File: config.mk
export PLATFORM = asap7
export DESIGN_NAME = program_loader
export DESIGN_NICKNAME = d
export VERILOG_FILES = /design/src/rtl/program_loader.sv
export SDC_FILE = /design/constraint.sdc
export NUM_CORES = 1
export LEC_CHECK = 0
export BUFFER_PORTS_ARGS = -buffer_cell BUFx2_ASAP7_75t_R
export CAP_MARGIN = 20
export CORE_MARGIN = 1
export CORE_UTILIZATION = 63
export CORNER = BC
export CTS_CLUSTER_DIAMETER = 50
export DETAILED_ROUTE_END_ITERATION = 6
export PLACE_DENSITY_LB_ADDON = 0.1
export SKIP_LAST_GASP = 1
export SLEW_MARGIN = 5
export SYNTH_ARGS = -nofsm -noshare
export SYNTH_HDL_FRONTEND = slang
export SYNTH_SLANG_ARGS = --single-unit
File: constraint.sdc
# times in ps, capacitances in fF
create_clock -name clk -period 530 [get_ports clk]
set_clock_uncertainty 10 [all_clocks]
set_input_delay 53 -clock clk [delete_from_list [all_inputs] [get_ports clk]]
set_output_delay 53 -clock clk [all_outputs]
set_load 5 [all_outputs]
File: src/rtl/program_loader.sv
// Program loader: unpacks a host byte stream into 4-bit opcodes and writes them to program RAM.
// Latency: 1 byte accepted per 3 cycles (DATA, WR_LO, WR_HI); a write appears the cycle after its byte is accepted.
// Backpressure: byteReadyOut is held low during the two write cycles, so the host stalls until DATA/CHK comes round again.
//
// Ports:
//   clk, reset         - rising-edge clock, asynchronous active-high reset
//   loadStartIn        - start request, only honoured while idle
//   byteIn/byteValidIn - stream input; byteReadyOut accepts it (valid && ready on a rising edge)
//   wrEnOut/wrAddrOut/wrDataOut - program RAM write port (address/data hold while not writing)
//   busyOut            - high whenever a load is in progress (holds the CPU)
//   doneOut            - one-cycle pulse on a load that passed the checksum
//   errorOut           - sticky error (bad length or bad checksum), cleared by the next start
//   countOut           - opcodes written by the current/last load
module program_loader #(
    parameter int ADDR_WIDTH = 8
) (
    input  logic                  clk,
    input  logic                  reset,
    input  logic                  loadStartIn,
    input  logic [7:0]            byteIn,
    input  logic                  byteValidIn,
    output logic                  byteReadyOut,
    output logic                  wrEnOut,
    output logic [ADDR_WIDTH-1:0] wrAddrOut,
    output logic [3:0]            wrDataOut,
    output logic                  busyOut,
    output logic                  doneOut,
    output logic                  errorOut,
    output logic [ADDR_WIDTH:0]   countOut
);

    typedef enum logic [2:0] {
        S_IDLE,
        S_LEN,
        S_DATA,
        S_WR_LO,
        S_WR_HI,
        S_CHK,
        S_DONE
    } state_t;

    // Number of opcodes the program RAM can hold.
    localparam logic [31:0] CAPACITY = 32'd1 << ADDR_WIDTH;

    state_t                state_q;
    state_t                state_d;

    logic [7:0]            rem_q;      // opcodes still to be written
    logic [ADDR_WIDTH:0]   count_q;    // opcodes written so far; extra bit lets it reach CAPACITY
    logic [7:0]            acc_q;      // running XOR of every data byte, padding included
    logic [3:0]            hi_nib_q;   // high nibble of the current byte, written in WR_HI
    logic [ADDR_WIDTH-1:0] wr_addr_q;
    logic [3:0]            wr_data_q;
    logic                  err_q;

    logic                  len_ok;
    logic                  last_op;

    assign len_ok  = (byteIn != 8'd0) && ({24'd0, byteIn} <= CAPACITY);
    assign last_op = (rem_q == 8'd1);

    // ------------------------------------------------------------------
    // State register
    // ------------------------------------------------------------------
    always_ff @(posedge clk or posedge reset) begin
        if (reset) begin
            state_q <= S_IDLE;
        end else begin
            state_q <= state_d;
        end
    end

    // ------------------------------------------------------------------
    // Next state and state-decoded outputs
    // ------------------------------------------------------------------
    always_comb begin
        state_d      = state_q;
        byteReadyOut = 1'b0;
        wrEnOut      = 1'b0;
        busyOut      = 1'b1;
        doneOut      = 1'b0;

        case (state_q)
            S_IDLE: begin
                busyOut = 1'b0;
                if (loadStartIn) begin
                    state_d = S_LEN;
                end
            end

            S_LEN: begin
                byteReadyOut = 1'b1;
                if (byteValidIn) begin
                    state_d = len_ok ? S_DATA : S_IDLE;
                end
            end

            S_DATA: begin
                byteReadyOut = 1'b1;
                if (byteValidIn) begin
                    state_d = S_WR_LO;
                end
            end

            S_WR_LO: begin
                wrEnOut = 1'b1;
                state_d = last_op ? S_CHK : S_WR_HI;
            end

            S_WR_HI: begin
                wrEnOut = 1'b1;
                state_d = last_op ? S_CHK : S_DATA;
            end

            S_CHK: begin
                byteReadyOut = 1'b1;
                if (byteValidIn) begin
                    state_d = (byteIn == acc_q) ? S_DONE : S_IDLE;
                end
            end

            S_DONE: begin
                doneOut = 1'b1;
                state_d = S_IDLE;
            end

            default: begin
                state_d = S_IDLE;
            end
        endcase
    end

    // ------------------------------------------------------------------
    // Datapath: counters, checksum and the registered write port.
    // The write address/data are loaded one cycle ahead of the write
    // state so that they are stable for the whole write cycle and simply
    // hold afterwards.
    // ------------------------------------------------------------------
    always_ff @(posedge clk or posedge reset) begin
        if (reset) begin
            rem_q     <= 8'd0;
            count_q   <= '0;
            acc_q     <= 8'd0;
            hi_nib_q  <= 4'd0;
            wr_addr_q <= '0;
            wr_data_q <= 4'd0;
            err_q     <= 1'b0;
        end else begin
            case (state_q)
                S_IDLE: begin
                    // Results of the previous load stay visible until a new one starts.
                    if (loadStartIn) begin
                        err_q   <= 1'b0;
                        count_q <= '0;
                        acc_q   <= 8'd0;
                        rem_q   <= 8'd0;
                    end
                end

                S_LEN: begin
                    if (byteValidIn) begin
                        if (len_ok) begin
                            rem_q <= byteIn;
                        end else begin
                            err_q <= 1'b1;
                        end
                    end
                end

                S_DATA: begin
                    if (byteValidIn) begin
                        hi_nib_q  <= byteIn[7:4];
                        acc_q     <= acc_q ^ byteIn;
                        wr_data_q <= byteIn[3:0];
                        wr_addr_q <= count_q[ADDR_WIDTH-1:0];
                    end
                end

                S_WR_LO: begin
                    count_q <= count_q + (ADDR_WIDTH+1)'(1);
                    rem_q   <= rem_q - 8'd1;
                    // For an odd final opcode the high nibble is padding and
                    // is never presented on the write port.
                    if (!last_op) begin
                        wr_data_q <= hi_nib_q;
                        wr_addr_q <= count_q[ADDR_WIDTH-1:0] + ADDR_WIDTH'(1);
                    end
                end

                S_WR_HI: begin
                    count_q <= count_q + (ADDR_WIDTH+1)'(1);
                    rem_q   <= rem_q - 8'd1;
                end

                S_CHK: begin
                    if (byteValidIn && (byteIn != acc_q)) begin
                        err_q <= 1'b1;
                    end
                end

                default: begin
                end
            endcase
        end
    end

    assign wrAddrOut = wr_addr_q;
    assign wrDataOut = wr_data_q;
    assign errorOut  = err_q;
    assign countOut  = count_q;

endmodule

==> qor.yml, run 1 <==
timing:
  worstMarginPinSlew_ps: 166.6
  fin_crit_sh_pct: 72.44
  fin_crit_ps: 383.9
  layout_setup_ws_ps: 146.1
  finalMaxSlewViolations: 0
  relSlewSlack_pct: 47.93
  max_freq_ghz: 2.605
  final-hold-violation-count: 0
  setup_viol: 0
  rsz0062_at_grt: "no"
  fin_setup_tns_ps: 0
cells_and_area:
  diodes: 0
  post-route-util_pct: 74.32
  nets: 382
  nFillCells: 352
  layout-area-overhead-vs-synth_pct: 13.24
  design_area_um2: 47.14
  final_cells: 429
  multi_input_area_um2: 21.32
  ff_latch_area_um2: 17.06
  drive_above_1_share_pct: 30.73
synthesis:
  synth_cells: 299
  yosys.cell_types.count: 38
  yosys.area_share.adder_pct: 0
  synth-compound-area-share_pct: 32.08
  synth_area_leaders: "DFFASRHQNx1 (41%), OA21x2 (6.9%), AO21x1 (6.1%), OAI21x1 (5.0%), NAND2x1 (4.8%)"
  synth_top_area_share_pct: 40.98
  avgSynthCellArea_um2: 0.1392
  synthMostInstantiatedCell: "DFFASRHQNx1"
  yosysSeqAreaShare_pct: 40.98
  synth_seq_cells: 45
  netlist_area_um2: 41.63
  synth-simple-area-share_pct: 14.85
  yosys.area.top_type: "DFFASRHQNx1"
  yosys.area_share.xor_xnor_pct: 4.273
  async_reset_ff_share_pct: 100.0
  netlist_top_cells_count: "DFFASRHQNx1 (45), INVx1 (36), AO21x1 (29)"
  yosys_warnings: 1
  synth_comb_area_leader: "compound AO/OA/AOI/OAI gates"
  synthFlopType: "DFFASRHQNx1"
floorplanning:
  die_y_um: 10.13
  rows: 29
  core_um2: 63.42
  start_util_pct: 65.63
  io_pins: 38
  dieArea_um2: 102.6
  die_x_um: 10.13
min_path:
  hp-class: "input port to register"
  whs_path_depth: 3
  hp-start: "byteIn[0]"
  worstHoldEndpoint: "acc_q[0]"
critical_path:
  crit_arrival_ps: 321
  critical_path.top_delay_family: "simple AND/OR/NAND/NOR gates"
  r2r-end: "wrDataOut[0]"
  crit_type: "register to output pin"
  critPathBufInv: 3
  crit_path_start_kind: "register"
  cpMaxStageDelayCell: "OR3x1"
  r2r_start: "state_q[0]"
  crit_chain: "INVx2 > OR3x1 > OA21x2 > INVx4 > BUFx2"
  reg2reg_depth: 5
  max_stage_delay_ps: 85
  endpoint_kind: "output pin"
  critical_path.max_fanout: 28
  ff2ff_setup_slack_ps: 186
  required_ps: 467
clock_network:
  cts_num_sinks: 45
  postCtsResizedCells: 0
  path_clk_slew_ps: 30
  cts_tree: "built"
  cts_hold_buf: 0
  postCtsSetupRepairBufs: 0
  clk_latency_ps: 41
  clockBufferDepth: 2
  cts_htree_levels: 2
  cts_inserted_buffers: 5
  cts_root_buffer: "BUFx2"
place:
  hpwlAfterDp_um: 581.8
  io_buffers: 37
  post-place-ws_ps: 196.3
  dp.cells: 421
  gp_congestion: 0.5641
  dpl_cell_area_um2: 46.54
grt:
  grt_pass1_wl_um: 1246
  grt_pass1_vias: 2713
  overflow: 0
  gr-usage-all-layers_pct: 9.585
  grt_max_degree: 46
routing:
  route.detailed.drc: 0
  via_per_inst: 7.014
  vias: 3009
  finalWirelength_um: 767
  first_iter_violations: 69
  drt_first_pass_iters: 4
  postRouteAntennaNets: 0
  wl_per_cell_um: 1.788
power_and_ir_drop:
  internal_power_uw: 417.3
  leakagePower_nw: 22.18
  p_sw_uw: 358.6
  combPwrFrac_pct: 59.6
  power_density_mw_per_mm2: 16460
  irDropWorstVdd_mv: 3.864
  p_sw_share_pct: 46.22
  pwr-share-seq_pct: 32.7
  p_clk_share_pct: 7.7
job:
  max_cap_violations: 0
status:
  status: "complete, no violations"
[final cells by class]
cell class	count	share of cell area, %
Clock inverter	1	0.1856
Multi-Input combinational cell	197	45.22
Timing Repair Buffer	38	5.908
Inverter	38	3.650
Sequential cell	45	36.19
Tap cell	58	3.588
Tie cell	45	4.176
Clock buffer	7	1.083
[registers in the layout (all words and copies together), names as in the netlist]
| name | cells |
|---|---|
| wrAddrOut | 8 |
| state_q | 3 |
| errorOut | 1 |
| hi_nib_q | 4 |
| rem_q | 8 |
| acc_q | 8 |
| wrDataOut | 4 |
| countOut | 9 |
[worst min-delay path: stages]
cell	delay [ps]
BUFx2	16
NAND2x1	10
OAI22x1	7
[kinds of logic (layout without fill, tap and decap cells)]
| family | after synthesis | count (layout) |
|---|---|---|
| buf+inv | 56 | 84 |
| other cells | 1 | 45 |
| xor+xnor | 11 | 11 |
| flops | 45 | 45 |
| simple gates | 65 | 65 |
| compound gates | 121 | 121 |
[per-stage QoR]
stage	hold slack (ps)	total power [mW]
after global routing	18.65	0.8024
after CTS	20.57	0.7747
after detailed placement	29.93	0.7176
after floorplan	28.04	0.6714
after global placement	29.51	0.7117
final	20.41	0.7760
[layer usage]
metal | global-route usage (%) | routed length, µm | vias up
M6 | 0 | 0 | 0
M2 | 20.74 | 259 | 1645
M3 | 20.35 | 404 | 184
M1 | - | - | 1149
M4 | 2.676 | 78 | 31
M7 | 0 | 0 | -
M5 | 2.874 | 25 | 0
[power by group through the flow]
stage / clock network, mW / logic [mW] / registers (mW)
CTS: 0.0602 / 0.461 / 0.253
global placement: 0 / 0.456 / 0.256
finish: 0.0599 / 0.462 / 0.254
detailed placement: 0 / 0.461 / 0.257
floorplan: 0 / 0.434 / 0.237
global route: 0.0642 / 0.481 / 0.258
[how the worst max path moves through the flow]
stage / slack, ps / cells past startpoint / from / end
global placement: 201 / 5 / state_q[2] / wrEnOut
floorplan: 310 / 6 / state_q[2] / wrEnOut
finish: 146 / 5 / state_q[2] / wrEnOut
detailed placement: 196 / 5 / state_q[0] / wrDataOut[0]
global route: 132 / 5 / state_q[2] / wrEnOut
CTS: 150 / 5 / state_q[2] / wrEnOut
[layout by cell type, fill, tap and decap left out, types with 8 or more instances in the layout]
cell / instances
AND2x2: 8
NAND2x1: 23
BUFx2: 44
TIEHIx1: 45
OAI21x1: 18
INVx1: 36
AO32x1: 8
DFFASRHQNx1: 45
OA21x2: 28
AO21x1: 29
AOI21x1: 9
OR3x1: 9
OA211x2: 11
OAI22x1: 8
XNOR2x2: 10
No activity file was read; power rests on OpenSTA's default activity.
==> inputs of run 2 (changes only) <==
--- a/config.mk
+++ b/config.mk
@@ -8,7 +8,7 @@
 export BUFFER_PORTS_ARGS = -buffer_cell BUFx2_ASAP7_75t_R
 export CAP_MARGIN = 20
 export CORE_MARGIN = 1
-export CORE_UTILIZATION = 63
+export CORE_UTILIZATION = 53
 export CORNER = BC
 export CTS_CLUSTER_DIAMETER = 50
 export DETAILED_ROUTE_END_ITERATION = 6
==> constraint.sdc (replaced) <==
# times in ps, capacitances in fF
create_clock -name clk -period 310 [get_ports clk]
set_clock_uncertainty 10 [all_clocks]
set_input_delay 31 -clock clk [delete_from_list [all_inputs] [get_ports clk]]
set_output_delay 31 -clock clk [all_outputs]
set_load 5 [all_outputs]
==> run 2 against run 1 <==
Clock power grew 75%. Combinational power grew 74%. Clock-buffer cell count is the same. Wire length grew 7.8%. First-iteration DRC count grew 25%. Critical endpoint is now byteReadyOut. Core utilization shrank 11 points. Largest cell class unchanged. Critical path type unchanged. Register-to-register slack lost 150 ps. Hold slack lost 18 ps. Sequential share of layout area shrank 0.76 points. Cell count grew 3.7%.
==> qor.yml, run 2 (synthesis gave the netlist of run 1 again) <==
power_and_ir_drop:
  p_sw_share_pct: 46.38  # +0.16 points
  internal_power_uw: 717.2  # +72%
  p_clk_share_pct: 7.8  # about the same
  combPwrFrac_pct: 60.0  # +0.4 points
  pwr-share-seq_pct: 32.1  # -0.6 points
  power.total_mw: 1.338  # +72%
  irDropWorstVdd_mv: 4.863  # +26%
  power_density_mw_per_mm2: 27780  # +69%
  p_sw_uw: 620.3  # +73%
  leakagePower_nw: 22.94  # +3.4%
critical_path:
  r2r-end: "rem_q[4]"
  cpMaxStageDelayCell: "DFFASRHQNx1"
  critical_path.top_delay_family: "flip-flops"
  crit_chain: "INVx1 > AND2x2 > AO21x1 > BUFx2"
  critPathBufInv: 2  # -1
  ff2ff_setup_slack_ps: 36  # -150 ps
  crit_arrival_ps: 234  # -87 ps
  max_stage_delay_ps: 74  # -11 ps
  required_ps: 269  # -198 ps
  reg2reg_depth: 5  # unchanged
  endpoint_kind: "output pin"
  crit_type: "register to output pin"
  critical_path.max_fanout: 14  # -50%
  r2r_start: "state_q[0]"
  crit_path_start_kind: "register"
place:
  io_buffers: 37  # unchanged
  hpwlAfterDp_um: 602.6  # +3.6%
  gp_congestion: 0.5331  # -5.5%
min_path:
  hp-class: "input port to register"
  whs_path_depth: 2  # -1
  hp-start: "byteIn[5]"
  worstHoldEndpoint: "hi_nib_q[1]"
clock_network:
  cts_tree: "built"
  cts_num_sinks: 45  # unchanged
  path_clk_slew_ps: 31  # about the same
  cts_htree_levels: 2  # unchanged
  cts_root_buffer: "BUFx2"
  postCtsResizedCells: 0  # unchanged
  clockBufferDepth: 2  # unchanged
  cts_inserted_buffers: 5  # unchanged
  postCtsSetupRepairBufs: 0  # unchanged
  clk_latency_ps: 41  # about the same
routing:
  m4_length_um: 66  # -15%
  wl_per_cell_um: 1.858  # +3.9%
  first_iter_violations: 86  # +25%
  finalWirelength_um: 827  # +7.8%
  drt-m2-wl_um: 305  # +18%
  via_per_inst: 7.130  # +1.7%
  m3_length_um: 432  # +6.9%
  postRouteAntennaNets: 0  # unchanged
  vias: 3173  # +5.5%
  route.detailed.drc: 0  # unchanged
  maxUsedRoutingLayer: "M5"
  drt_first_pass_iters: 2  # -2
cells_and_area:
  nets: 392  # +2.6%
  final_common_cell: "BUFx2"
  drive_above_1_share_pct: 32.55  # +1.8 points
  diodes: 0  # unchanged
  largest_reg_flops: 9  # unchanged
  final_cell_mix: "BUFx2 (51), DFFASRHQNx1 (45), TIEHIx1 (45), INVx1 (36), AO21x1 (29)"
  layout-area-overhead-vs-synth_pct: 15.66
  nFillCells: 433  # +23%
timing:
  setup_viol: 0  # unchanged
  fin_crit_ps: 275.3
  fin_setup_tns_ps: 0  # unchanged
  final-hold-violation-count: 0  # unchanged
  fin_crit_sh_pct: 88.79
  finalMaxSlewViolations: 0  # unchanged
  rsz0062_at_grt: "no"
  max_freq_ghz: 3.633
  relSlewSlack_pct: 66.49  # +19 points
  worstMarginPinSlew_ps: 107.2  # -59.39 ps
floorplanning:
  core_um2: 76.05  # +20%
  die_x_um: 10.86  # +7.2%
  dieArea_um2: 118.0  # +15%
  rows: 32  # +10%
  start_util_pct: 54.74  # -11 points
  die_y_um: 10.86  # +7.2%
  io_pins: 38  # unchanged
job:
  max_cap_violations: 0  # unchanged
grt:
  overflow: 0  # unchanged
  gr-usage-all-layers_pct: 8.510  # -1.1 points
  grt_max_degree: 46  # unchanged
  grt_pass1_wl_um: 1338  # +7.4%
  grt_pass1_vias: 2823  # +4.1%
status:
  status: "complete, no violations"
[run 2: final cells by class]
class | instances | area (µm²) | share of cell area [%]
Clock inverter | 1 | 0.08748 | 0.1817
Inverter | 38 | 1.720 | 3.574
Multi-Input combinational cell | 197 | 21.32 | 44.28
Tap cell | 64 | 1.866 | 3.876
Sequential cell | 45 | 17.06 | 35.43
Tie cell | 45 | 1.968 | 4.088
Timing Repair Buffer | 48 | 3.616 | 7.511
Clock buffer | 7 | 0.5103 | 1.060
[run 2: metal layers]
metal	global-route usage [%]	up-vias
M1	-	1169
M2	19.04	1798
M3	18.11	182
M4	2.006	24
M5	2.118	0
M6	0	0
M7	0	-
[run 2: what timing repair did]
item | 4_1_cts | 5_1_grt
hold buffers | 5 | 2
endpoints found under the setup margin | 0 | 0
endpoints found under the hold margin | 5 | 2
[run 2: per-stage QoR]
| stage | hold WS (ps) | cell area [µm²] | worst slack (ps) | instances | util [%] |
|---|---|---|---|---|---|
| 5_1_grt | 1.259 | 48.14 | 24.87 | 445 | 63.31 |
| 4_1_cts | 0.3417 | 48.00 | 37.12 | 443 | 63.11 |
| 3_5_place_dp | 29.78 | 47.04 | 46.64 | 430 | 61.85 |
| 2_1_floorplan | 22.50 | 43.55 | 96.45 | 343 | - |
| 6_report | 2.287 | 48.14 | 34.75 | 445 | 63.31 |
| 3_3_place_gp | 29.12 | 47.04 | 51.25 | 430 | 61.85 |
[run 2: how the worst max path moves through the flow]
stage / slack (ps) / startpoint / end / cells after the start
after floorplan: 96 / state_q[2] / state_q[0] / 8
after global placement: 51 / state_q[0] / rem_q[4] / 5
after detailed placement: 47 / state_q[0] / rem_q[4] / 5
after CTS: 37 / state_q[0] / byteReadyOut / 4
after global routing: 25 / state_q[0] / byteReadyOut / 4
final: 35 / state_q[0] / byteReadyOut / 4
[run 2: power groups by stage]
stage / sequential, mW / combinational, mW / clock (mW)
final: 0.430 / 0.803 / 0.105
after detailed placement: 0.436 / 0.799 / 0
after global placement: 0.434 / 0.794 / 0
after floorplan: 0.406 / 0.742 / 0
after CTS: 0.430 / 0.803 / 0.106
after global routing: 0.438 / 0.834 / 0.111
==> inputs of run 3 (changes only) <==
--- a/config.mk
+++ b/config.mk
@@ -12,6 +12,7 @@
 export CORNER = BC
 export CTS_CLUSTER_DIAMETER = 50
 export DETAILED_ROUTE_END_ITERATION = 6
+export HOLD_SLACK_MARGIN = 6.0
 export PLACE_DENSITY_LB_ADDON = 0.1
 export SKIP_LAST_GASP = 1
 export SLEW_MARGIN = 5
==> run 3 against run 2 <==
Clock-buffer cell count unchanged. Critical path depth stayed put. Sequential power about the same. Final area up 0.30%. Global-route usage rose by 0.071 points. Via count barely moved. Wire length decreased by 0.12%. Setup slack improved by 0.72 ps. Sequential share of layout area is 0.11 points lower. Flip-flop and latch count stayed put. Critical endpoint unchanged. Largest power group unchanged.
==> qor.yml, run 3 (synthesis gave the netlist of run 1 again) <==
clock_network:
  cts_num_sinks: 45  # unchanged
  postCtsSetupRepairBufs: 0  # unchanged
  clockBufferDepth: 2  # unchanged
  cts_inserted_buffers: 5  # unchanged
  cts_tree: "built"
  cts_hold_buf: 8  # +3
  path_clk_slew_ps: 32  # about the same
  postCtsResizedCells: 0  # unchanged
  clk_latency_ps: 42  # about the same
  cts_htree_levels: 2  # unchanged
  cts_root_buffer: "BUFx2"
floorplanning:
  die_x_um: 10.86  # unchanged
  dieArea_um2: 118.0  # unchanged
  core_um2: 76.05  # unchanged
  io_pins: 38  # unchanged
  rows: 32  # unchanged
  die_y_um: 10.86  # unchanged
  start_util_pct: 54.74  # unchanged
critical_path:
  ff2ff_setup_slack_ps: 37  # about the same
  crit_start: "state_q[0]"
  r2r_start: "state_q[0]"
  required_ps: 269  # about the same
  reg2reg_depth: 5  # unchanged
  critical_path.top_delay_family: "flip-flops"
  crit_path_start_kind: "register"
  crit_chain: "INVx1 > AND2x2 > AO21x1 > BUFx2"
  cpMaxStageDelayCell: "DFFASRHQNx1"
  max_stage_delay_ps: 74  # about the same
  critical_path.max_fanout: 14  # unchanged
  crit_type: "register to output pin"
  critPathBufInv: 2  # unchanged
  crit_arrival_ps: 234  # about the same
  endpoint_kind: "output pin"
  r2r-end: "rem_q[4]"
cells_and_area:
  ff_latch_area_um2: 17.06  # unchanged
  final_cell_mix: "BUFx2 (53), DFFASRHQNx1 (45), TIEHIx1 (45), INVx1 (36), AO21x1 (29)"
  design_area_um2: 48.29  # +0.30%
  nFillCells: 436  # +0.69%
  largest_reg_flops: 9  # unchanged
  final_common_cell: "BUFx2"
  diodes: 0  # unchanged
  post-route-util_pct: 63.50  # +0.19 points
  layout-area-overhead-vs-synth_pct: 16.01
  drive_above_1_share_pct: 32.90  # +0.35 points
  nets: 394  # +0.51%
  multi_input_area_um2: 21.32  # unchanged
routing:
  via_per_inst: 7.103  # -0.38%
  wl_per_cell_um: 1.848  # -0.57%
  route.detailed.drc: 0  # unchanged
  postRouteAntennaNets: 0  # unchanged
  vias: 3175  # +0.063%
  first_iter_violations: 89  # +3.5%
  finalWirelength_um: 826  # -0.12%
  drt_first_pass_iters: 4  # +2
power_and_ir_drop:
  leakagePower_nw: 23.03  # +0.38%
  irDropWorstVdd_mv: 4.849  # -0.28%
  power_density_mw_per_mm2: 27700  # -0.30%
timing:
  fin_crit_ps: 274.5  # -0.7180 ps
  rsz0062_at_grt: "no"
  setup_viol: 0  # unchanged
  relSlewSlack_pct: 66.25  # -0.24 points
  fin_setup_tns_ps: 0  # unchanged
  max_freq_ghz: 3.643  # +0.26%
  layout_setup_ws_ps: 35.47  # +0.7180 ps
  worstMarginPinSlew_ps: 108.0  # +0.7724 ps
  final-hold-violation-count: 0  # unchanged
  fin_crit_sh_pct: 88.56  # -0.23 points
  finalMaxSlewViolations: 0  # unchanged
  fin_hold_ws_ps: 8.113  # +5.826 ps
place:
  dpl_cell_area_um2: 47.04  # unchanged
  io_buffers: 37  # unchanged
  post-place-ws_ps: 46.64  # unchanged
  hpwlAfterDp_um: 602.6  # unchanged
  gp_congestion: 0.5331  # unchanged
min_path:
  hp-start: "loadStartIn"
  whs_path_depth: 3  # +1
  worstHoldEndpoint: "countOut[8]"
  hp-class: "input port to register"
status:
  status: "complete, no violations"
grt:
  grt_max_degree: 46  # unchanged
  grt_pass1_vias: 2836  # +0.46%
  overflow: 0  # unchanged
  gr-usage-all-layers_pct: 8.581  # +0.071 points
  grt_pass1_wl_um: 1350  # +0.90%
job:
  max_cap_violations: 0  # unchanged
run 3: changes by cell type in the layout (fill, tap and decap cells not counted), sizes merged:
cell and change:
BUF +2
run 3: final cells by class:
type	instances	share of cell area (%)
Clock inverter	1	0.1812
Timing Repair Buffer	50	7.790
Clock buffer	7	1.057
Multi-Input combinational cell	197	44.14
Tap cell	64	3.865
Tie cell	45	4.076
Inverter	38	3.563
Sequential cell	45	35.33
run 3: worst max path at each step:
stage                    to  slack (ps)  cells past startpoint
2_1_floorplan    state_q[0]          96                      8
3_3_place_gp       rem_q[4]          51                      5
3_5_place_dp       rem_q[4]          47                      5
4_1_cts        byteReadyOut          37                      4
5_1_grt        byteReadyOut          25                      4
6_report       byteReadyOut          35                      4
run 3: worst reg2reg max path, stage by stage (launching register included):
cell         delay, ps
DFFASRHQNx1         74
INVx1               54
AND2x2              33
AOI22x1             33
OA211x2             48
AOI21x1             10
run 3: through the flow:
stage / power [mW] / cells
floorplan: 1.148 / 343
global placement: 1.228 / 430
detailed placement: 1.235 / 430
CTS: 1.339 / 446
global route: 1.383 / 447
finish: 1.338 / 447
run 3: routing by layer:
layer  routed length (µm)  GRT usage (%)  up-vias
M7                      0              0        -
M4                     62          2.039       26
M1                      -              -     1173
M6                      0              0        0
M5                     21          2.118        0
M3                    435          18.39      163
M2                    306          19.04     1813
run 3: report_power, final:
part | total, mW | leakage [nW] | internal, mW | switching (mW)
clock | 0.105 | 0.370 | 0.0324 | 0.0721
combinational | 0.803 | 17.7 | 0.367 | 0.437
sequential | 0.430 | 5.01 | 0.319 | 0.111
total | 1.34 | 23.0 | 0.718 | 0.620
